**src/rtl/uart_rx_peri.sv**
```systemverilog
// uart_rx_peri: memory-mapped UART receiver (8N1, optional even parity).
// Over-samples uart_rxd_i, deframes bytes into an RX FIFO, and exposes
// RXDATA/STATUS/BAUD/CTRL registers on the peripheral bus.
// Optional feature: define UART_RX_PARITY_EN for even-parity checking
// (PARITY state, STATUS[4] parity_err, CTRL[2] parity_en).
module uart_rx_peri #(
   parameter int unsigned FIFO_DEPTH  = 8,
   parameter logic [15:0] DEFAULT_DIV = 16'd868
) (
   input  logic        clk,
   input  logic        rst_n,
   input  logic        uart_rxd_i,
   input  logic        req_i,
   input  logic        sel_i,
   input  logic        we_i,
   input  logic [3:0]  addr_i,
   input  logic [31:0] w_data_i,
   output logic [31:0] r_data_o,
   output logic        ack_o,
   output logic        irq_o
);

   localparam int unsigned AW = $clog2(FIFO_DEPTH);

`ifdef UART_RX_PARITY_EN
   typedef enum logic [2:0] {S_IDLE, S_START, S_DATA, S_PARITY, S_STOP} state_t;
`else
   typedef enum logic [2:0] {S_IDLE, S_START, S_DATA, S_STOP} state_t;
`endif

   state_t      state;
   logic        rxd_s1, rxd_s2, rxd_prev;
   logic        fall;
   logic [15:0] baud, div_eff, div_lat, cnt;
   logic [2:0]  bit_idx;
   logic [7:0]  shreg;
   logic        rx_en, irq_en;
   logic        push_stb, set_frame;
   logic [7:0]  push_data;
   logic        overrun, frame_err;
`ifdef UART_RX_PARITY_EN
   logic        parity_en, parity_err, set_par, par_bad;
`endif

   logic [7:0]  mem [FIFO_DEPTH];
   logic [AW:0] wr_ptr, rd_ptr;
   logic        empty, full;

   logic        bus_hit, wr_hit, rd_hit, w1c;
   logic [1:0]  reg_sel;
   logic        do_pop, do_push, ovr_set;
   logic [31:0] status_word, ctrl_word, rd_mux;
   logic        unused_bits;

   assign unused_bits = &{1'b0, addr_i[1:0], w_data_i[31:16]};

   assign fall    = rxd_prev & ~rxd_s2;
   assign div_eff = (baud < 16'd4) ? 16'd4 : baud;

   assign bus_hit = req_i & sel_i;
   assign wr_hit  = bus_hit & we_i;
   assign rd_hit  = bus_hit & ~we_i;
   assign reg_sel = addr_i[3:2];
   assign w1c     = wr_hit & (reg_sel == 2'd1);

   assign empty = (wr_ptr == rd_ptr);
   assign full  = (wr_ptr[AW] != rd_ptr[AW]) && (wr_ptr[AW-1:0] == rd_ptr[AW-1:0]);

   // A same-cycle pop frees the slot, so a push into a full FIFO still lands.
   assign do_pop  = rd_hit & (reg_sel == 2'd0) & ~empty;
   assign do_push = push_stb & (~full | do_pop);
   assign ovr_set = push_stb & full & ~do_pop;

   // Register read views and read-data mux.
   always_comb begin
      status_word    = '0;
      status_word[0] = ~empty;
      status_word[1] = full;
      status_word[2] = overrun;
      status_word[3] = frame_err;
      ctrl_word      = '0;
      ctrl_word[0]   = rx_en;
      ctrl_word[1]   = irq_en;
`ifdef UART_RX_PARITY_EN
      status_word[4] = parity_err;
      ctrl_word[2]   = parity_en;
`endif
      rd_mux = '0;
      case (reg_sel)
         2'd0:    rd_mux[7:0]  = empty ? 8'h00 : mem[rd_ptr[AW-1:0]];
         2'd1:    rd_mux       = status_word;
         2'd2:    rd_mux[15:0] = baud;
         default: rd_mux       = ctrl_word;
      endcase
   end

   // Two-flop synchronizer plus one flop of edge history; idle level is high.
   always_ff @(posedge clk or negedge rst_n) begin
      if (!rst_n) begin
         rxd_s1   <= 1'b1;
         rxd_s2   <= 1'b1;
         rxd_prev <= 1'b1;
      end else begin
         rxd_s1   <= uart_rxd_i;
         rxd_s2   <= rxd_s1;
         rxd_prev <= rxd_s2;
      end
   end

   // Receive FSM: mid-bit sampling with a divider latched at frame start.
   always_ff @(posedge clk or negedge rst_n) begin
      if (!rst_n) begin
         state     <= S_IDLE;
         cnt       <= '0;
         div_lat   <= DEFAULT_DIV;
         bit_idx   <= '0;
         shreg     <= '0;
         push_stb  <= 1'b0;
         push_data <= '0;
         set_frame <= 1'b0;
`ifdef UART_RX_PARITY_EN
         set_par   <= 1'b0;
         par_bad   <= 1'b0;
`endif
      end else begin
         push_stb  <= 1'b0;
         set_frame <= 1'b0;
`ifdef UART_RX_PARITY_EN
         set_par   <= 1'b0;
`endif
         if (!rx_en) begin
            state <= S_IDLE;
         end else begin
            case (state)
               S_IDLE: begin
                  if (fall) begin
                     state   <= S_START;
                     div_lat <= div_eff;
                     cnt     <= div_eff >> 1;
                  end
               end
               S_START: begin
                  if (cnt == 16'd0) begin
                     if (!rxd_s2) begin
                        state   <= S_DATA;
                        cnt     <= div_lat - 16'd1;
                        bit_idx <= '0;
`ifdef UART_RX_PARITY_EN
                        par_bad <= 1'b0;
`endif
                     end else begin
                        state <= S_IDLE;
                     end
                  end else begin
                     cnt <= cnt - 16'd1;
                  end
               end
               S_DATA: begin
                  if (cnt == 16'd0) begin
                     shreg <= {rxd_s2, shreg[7:1]};
                     cnt   <= div_lat - 16'd1;
                     if (bit_idx == 3'd7) begin
`ifdef UART_RX_PARITY_EN
                        state <= parity_en ? S_PARITY : S_STOP;
`else
                        state <= S_STOP;
`endif
                     end else begin
                        bit_idx <= bit_idx + 3'd1;
                     end
                  end else begin
                     cnt <= cnt - 16'd1;
                  end
               end
`ifdef UART_RX_PARITY_EN
               S_PARITY: begin
                  if (cnt == 16'd0) begin
                     if (rxd_s2 != ^shreg) begin
                        par_bad <= 1'b1;
                        set_par <= 1'b1;
                     end
                     cnt   <= div_lat - 16'd1;
                     state <= S_STOP;
                  end else begin
                     cnt <= cnt - 16'd1;
                  end
               end
`endif
               S_STOP: begin
                  if (cnt == 16'd0) begin
                     if (rxd_s2) begin
`ifdef UART_RX_PARITY_EN
                        push_stb <= ~par_bad;
`else
                        push_stb <= 1'b1;
`endif
                        push_data <= shreg;
                     end else begin
                        set_frame <= 1'b1;
                     end
                     state <= S_IDLE;
                  end else begin
                     cnt <= cnt - 16'd1;
                  end
               end
               default: state <= S_IDLE;
            endcase
         end
      end
   end

   // FIFO pointers.
   always_ff @(posedge clk or negedge rst_n) begin
      if (!rst_n) begin
         wr_ptr <= '0;
         rd_ptr <= '0;
      end else begin
         if (do_push) wr_ptr <= wr_ptr + 1'b1;
         if (do_pop)  rd_ptr <= rd_ptr + 1'b1;
      end
   end

   // FIFO storage (contents need no reset; pointers define validity).
   always_ff @(posedge clk) begin
      if (do_push) mem[wr_ptr[AW-1:0]] <= push_data;
   end

   // Bus registers, sticky status flags (hardware set beats W1C), irq.
   always_ff @(posedge clk or negedge rst_n) begin
      if (!rst_n) begin
         baud       <= DEFAULT_DIV;
         rx_en      <= 1'b0;
         irq_en     <= 1'b0;
         overrun    <= 1'b0;
         frame_err  <= 1'b0;
         ack_o      <= 1'b0;
         r_data_o   <= '0;
         irq_o      <= 1'b0;
`ifdef UART_RX_PARITY_EN
         parity_en  <= 1'b0;
         parity_err <= 1'b0;
`endif
      end else begin
         ack_o    <= bus_hit;
         r_data_o <= rd_hit ? rd_mux : '0;
         if (wr_hit && reg_sel == 2'd2) baud <= w_data_i[15:0];
         if (wr_hit && reg_sel == 2'd3) begin
            rx_en  <= w_data_i[0];
            irq_en <= w_data_i[1];
`ifdef UART_RX_PARITY_EN
            parity_en <= w_data_i[2];
`endif
         end
         overrun   <= ovr_set   | (overrun   & ~(w1c & w_data_i[2]));
         frame_err <= set_frame | (frame_err & ~(w1c & w_data_i[3]));
`ifdef UART_RX_PARITY_EN
         parity_err <= set_par  | (parity_err & ~(w1c & w_data_i[4]));
         irq_o <= irq_en & (~empty | overrun | frame_err | parity_err);
`else
         irq_o <= irq_en & (~empty | overrun | frame_err);
`endif
      end
   end

endmodule

```
**config.mk**
```make
export PLATFORM = asap7
export DESIGN_NAME = uart_rx_peri
export DESIGN_NICKNAME = d
export VERILOG_FILES = /design/src/rtl/uart_rx_peri.sv
export SDC_FILE = /design/constraint.sdc
export NUM_CORES = 1
export LEC_CHECK = 0
export ABC_AREA = 1
export BUFFER_PORTS_ARGS = -buffer_cell BUFx2_ASAP7_75t_R
export CAP_MARGIN = 0
export CELL_PAD_IN_SITES_DETAIL_PLACEMENT = 1
export CELL_PAD_IN_SITES_GLOBAL_PLACEMENT = 1
export CORE_MARGIN = 1.2
export CORE_UTILIZATION = 35
export CORNER = BC
export DETAILED_ROUTE_END_ITERATION = 12
export GPL_TIMING_DRIVEN = 0
export PLACE_DENSITY = 0.65
export SYNTH_ARGS = -nofsm -noshare
export SYNTH_HDL_FRONTEND = slang
export SYNTH_SLANG_ARGS = --single-unit
```
**constraint.sdc**
```tcl
# times in ps, capacitances in fF
create_clock -name clk -period 251 [get_ports clk]
set_clock_uncertainty 20 [all_clocks]
set_input_delay 12.55 -clock clk [delete_from_list [all_inputs] [get_ports clk]]
set_output_delay 12.55 -clock clk [all_outputs]
set_load 5 [all_outputs]
```
# == Yosys cells after proc, flatten, opt, wreduce, memory -nomap -nowiden ==
# Memories as Yosys holds them, arrays and structs flattened.
# Cells that the tools add are included.
# totals
elab_cells,125
memories,1
rom_bits,0
in_bits,42
ff_bits,105
latch_bits,0
ram_bits,64
# memory_table
name,words,width,rd,rd_ports_with_merged_regs,wr,line_no,source
mem,8,8,1,0,1,45,logic [7:0] mem [FIFO_DEPTH];
# op_classes
mul,0
magnitude_cmp,1
div_mod_pow,0
reduce_logical,14
bitwise_logic,27
shifts,0
n_eq_ne,22
mux,34
addsub,5
# op_table
op,n
two-way mux 16 bit,7
one-hot mux 16 bit (4 select lines),1
"subtractor 16 x 1 -> 16 bit, second input constant",2
two-way mux 3 bit,10
one-hot mux 8 bit (3 select lines),1
"!= test 3 bit, second input constant",6
logical NOT 16 bit,1
"less-than comparator 16 x 3 -> 1 bit, second input constant",1
two-way mux 8 bit,2
bitwise AND 1 bit,15
"!= test 2 bit, second input constant",6
one-hot mux 3 bit (4 select lines),1
two-way mux 1 bit,10
AND reduction 5 bit,2
"adder 4 x 1 -> 4 bit, second input constant",2
NOT 1 bit,7
"equality test 3 x 2 -> 1 bit, second input constant",2
one-hot mux 3 bit (2 select lines),1
AND reduction 3 bit,2
AND reduction 6 bit,1
OR 1 bit,5
"equality test 2 bit, second input constant",2
equality test 4 bit,1
AND reduction 4 bit,1
12 further kinds,14

# == Depth between registers and ports, before layout ==
# depth
depth_word,8
ltp_mapped,10

# == Worst setup path before layout ==
# No wires, ideal clock.
# synth_path
path_type,flip-flop to flip-flop
from,register cnt[0]
to,register cnt[10]
period_less_slack_ps,253.5
stages_incl_launch_ff,9
setup_slack_ps,-2.5
path_buffers,1
arrival_ps,218.4
path_cell_list,DFFASRHQNx1 -> NAND2x2 -> NOR2x2 -> NAND2x2 -> NOR2x2 -> AOI21x1 -> BUFx2 -> NOR2x1 -> AOI21x1
# synth_between
elab_chain_cells,3
# synth_rtl
element,line_no,source
"start, declared",34,"logic [15:0] baud, div_eff, div_lat, cnt;"
"start signal, assigned",139,cnt <= div_eff >> 1;
"start signal, assigned",146,cnt <= div_lat - 16'd1;
"start signal, assigned",155,cnt <= cnt - 16'd1;
subtractor 16 x 1 -> 16 bit / logical NOT 16 bit (equally long branches),--,
"two-way mux 16 bit, or another cell as far along",190,if (cnt == 16'd0) begin
one-hot mux 16 bit (4 select lines) / AND reduction 5 bit (equally long branches),--,
# Several ways; a longest one is shown, not always the timed one. The select of a mux whose other input is x is not followed.
# A chain may end at the register's enable or synchronous reset.

# == Worst setup path after layout ==
# layout_path
from,register wr_ptr[0]
to,memory mem[0][7]
# layout_between
elab_chain_cells,7
# layout_rtl
element,line_no,source
"start, declared",46,"logic [AW:0] wr_ptr, rd_ptr;"
"start signal, assigned",218,if (do_push) wr_ptr <= wr_ptr + 1'b1;
equality test 4 bit / equality test 3 bit (equally long branches),"66, 67",
NOT 1 bit / logical AND 1 bit (equally long branches),"70, 67",
bitwise AND 1 bit / NOT 1 bit (equally long branches),"70, 71",
OR 1 bit,71,assign do_push = push_stb & (~full | do_pop);
bitwise AND 1 bit,71,
two-way mux 1 bit,225,if (do_push) mem[wr_ptr[AW-1:0]] <= push_data;
two-way mux 1 bit (not written as such),225,
"end, declared",45,
# Several ways; a longest one is shown, not always the timed one.

==> impl_metrics.ini <==
[run_status]
outcome = finished, final reports clean

[route]
drt_iter0_drc = 136
vias = 10761
antenna_left = 0
drt_first_pass_iters = 4
drc = 0
routed_wl_mm = 3.622
routed_via_density = 6.558
wire_per_inst_um = 2.207

[worst_setup_path]
worstSetupStartpoint = wr_ptr[0]$_DFFE_PN0P_
crit_fanout = 10
rr_worst_depth = 10
timing.rr.end = mem[0][7]$_DFFE_PP_
criticalPathCategory = reg -> reg
cp-end-kind = flip-flop
startpoint_type = flip-flop
worstReg2RegStart = wr_ptr[0]$_DFFE_PN0P_
critPathArrivalTime_ps = 282
reg2reg_slack_ps = 6
required_ps = 289

[grt]
grt_first_pass_wirelength_mm = 5.589
overflow = 0
grt_max_degree = 54
track_usage_pct = 8.499
grt_pass1_vias = 10304

[sta]
fmax_mhz = 4085
finalCritPeriodShare_pct = 97.54
fin_crit_ps = 244.8
setup_viol_count_final = 0
rsz0062_at_grt = yes
relSlewSlack_pct = 60.99
hold_violations = 0
tightest_slew_ps = 124.8
slew_violations = 0

[cells_and_area]
final_cells = 1641
diodes = 0
layout-drive-gt1-share_pct = 27.03
final_util_pct = 43.29
fin_area_um2 = 179.4
multi_input_area_um2 = 76.81
fillCellCount = 2752
final_cell_mix = BUFx2, INVx1, NAND2x1, AO21x1
layout_commonest_cell = BUFx2
nets = 1520
syn_to_final_growth_pct = 21.48
ff_latch_area_um2 = 58.09

[placed_design]
routabilityCongestion = 0.5577
dpl-instance-area_um2 = 160.9
placedCellCount = 1450
dpl.hpwl_mm = 2.596
portBuffers = 41

[logic_synthesis]
synth_top_cell_by_area = DFFASRHQNx1
synth-async-reset-ratio_pct = 61.90
ys_seq_elements = 168
syn-cell-area_um2 = 147.7
ys_top_cells_by_area = DFFASRHQNx1, DFFHQNx1, NAND2x1
syn_avg_cell_area_um2 = 0.1297
yosysSeqAreaShare_pct = 39.33
postSynthCellCount = 1139
yosysTopAreaCellShare_pct = 26.70
ys_types = 35
synthFlopType = DFFASRHQNx1
yosysWarnings = 1

[die]
die_height_um = 22.94
start_util_pct = 35.63
die_w_um = 22.94
coreArea_um2 = 414.4
rows = 75
pin_count = 76
die_area_um2 = 526.3

[power]
p_leak_nw = 99.68
ir_drop_v = 0.005949
total_power_mw = 3.776
powerDensity_nw_per_um2 = 21050

[clock_network]
clock_sinks = 168
root_buffer = BUFx4
clk_latency_ps = 67
cts_inserted_buffers = 17
cts_tree = done
path_clk_slew_ps = 14
htreeDepth = 4
cts_buffer_depth = 2

[run]
maxCapViolCount = 0

[min_path]
hold_class = in -> reg
worstHoldStart = req_i
worstHoldPathCells = 8
hold_path_end = ack_o$_DFF_PN0_
-- how the worst max path moves through the flow --
stage,slack [ps],endpoint
after floorplan,0.007,push_data[6]$_DFFE_PN0P_
after detailed placement,-29,cnt[6]$_DFFE_PN0P_
after global placement,-29,cnt[6]$_DFFE_PN0P_
final,6,mem[0][7]$_DFFE_PP_
after CTS,-4,mem[5][7]$_DFFE_PP_
after global routing,-0.9,mem[1][5]$_DFFE_PP_
-- cell families after synthesis --
kind of cell | share of synthesized area [%]
AOI/OAI and AO/OA | 21.00
and+or+nand+nor | 28.45
xor gates and xnor gates | 2.281
DFF | 39.33
other | 0.05924
buffers and inverters | 8.876
-- cells in the mapped netlist (3+ instances only) --
master / n
XOR2x2: 17
INVx2: 3
INVx1: 165
AO22x1: 3
BUFx2: 56
OR2x2: 5
DFFHQNx1: 64
OR4x1: 4
NOR3x1: 12
AND2x2: 30
OR3x1: 5
XNOR2x2: 4
NAND2x1: 148
DFFASRHQNx1: 104
OAI21x1: 102
AO21x1: 114
NAND3x1: 54
NAND2x2: 5
NOR2x1: 107
NOR2x2: 5
BUFx3: 8
AOI21x1: 45
OA21x2: 18
AOI22x1: 3
AND3x1: 43
-- where the power goes --
group	internal, mW	total [mW]	switching, mW
Combinational	0.704	1.68	0.977
Clock	0.446	0.902	0.456
Sequential	1.05	1.19	0.142
Total	2.20	3.78	1.57
-- routing by layer --
metal  vias up  track usage, %  wire length [um]
M7           -               0                 0
M2        6162           21.37              1645
M4          53           2.270               201
M6           0               0                 0
M3         366           16.27              1724
M5           0           1.574                50
M1        4180               -                 -
-- state kept, by name, indices dropped and copies added, names as in the netlist --
name / cells
bit_idx: 3
baud: 16
frame_err: 1
irq_en: 1
rx_en: 1
div_lat: 16
rd_ptr: 4
r_data_o: 16
irq_o: 1
rxd_s1: 1
ack_o: 1
mem: 64
set_frame: 1
cnt: 16
rxd_s2: 1
rxd_prev: 1
push_stb: 1
state: 2
overrun: 1
shreg: 8
wr_ptr: 4
push_data: 8
-- what timing repair did --
item / in CTS / in global routing
resized for setup: 9 / 24
setup buffers: 12 / 13
pin swaps: 6 / 5
hold buffers: 134 / 0
endpoints found under the hold margin: 150 / 0
endpoints found under the setup margin: 82 / 81
cloned: 0 / 0
-- worst max-delay path, cell delays in order, from the launching register on --
cell	delay (ps)
DFFASRHQNx1	41
BUFx4f	21
XNOR2x2	24
NAND2x1	9
NOR3x1	15
AOI21x1	12
BUFx6f	17
NAND2x2	16
BUFx3	28
OAI21x1	11
NAND2x1	11
-- layout make-up --
| type | count | area share [%] |
|---|---|---|
| Tie cell | 120 | 2.926 |
| Clock buffer | 18 | 2.007 |
| Timing Repair Buffer | 202 | 8.728 |
| Buffer | 69 | 3.397 |
| Clock inverter | 14 | 1.121 |
| Tap cell | 150 | 2.438 |
| Multi-Input combinational cell | 732 | 42.81 |
| Inverter | 168 | 4.193 |
| Sequential cell | 168 | 32.38 |
-- per-stage QoR --
stage               worst slack, ps  hold slack (ps)  setup TNS [ps]
detailed placement           -29.35           -6.258           -1313
floorplan                  0.007244           -33.24               0
CTS                          -3.852           0.7781          -41.59
global route                -0.9081            1.444          -1.775
global placement             -29.07           -6.344           -1269
finish                        6.174            4.473               0
No activity file was read; power rests on OpenSTA's default activity.
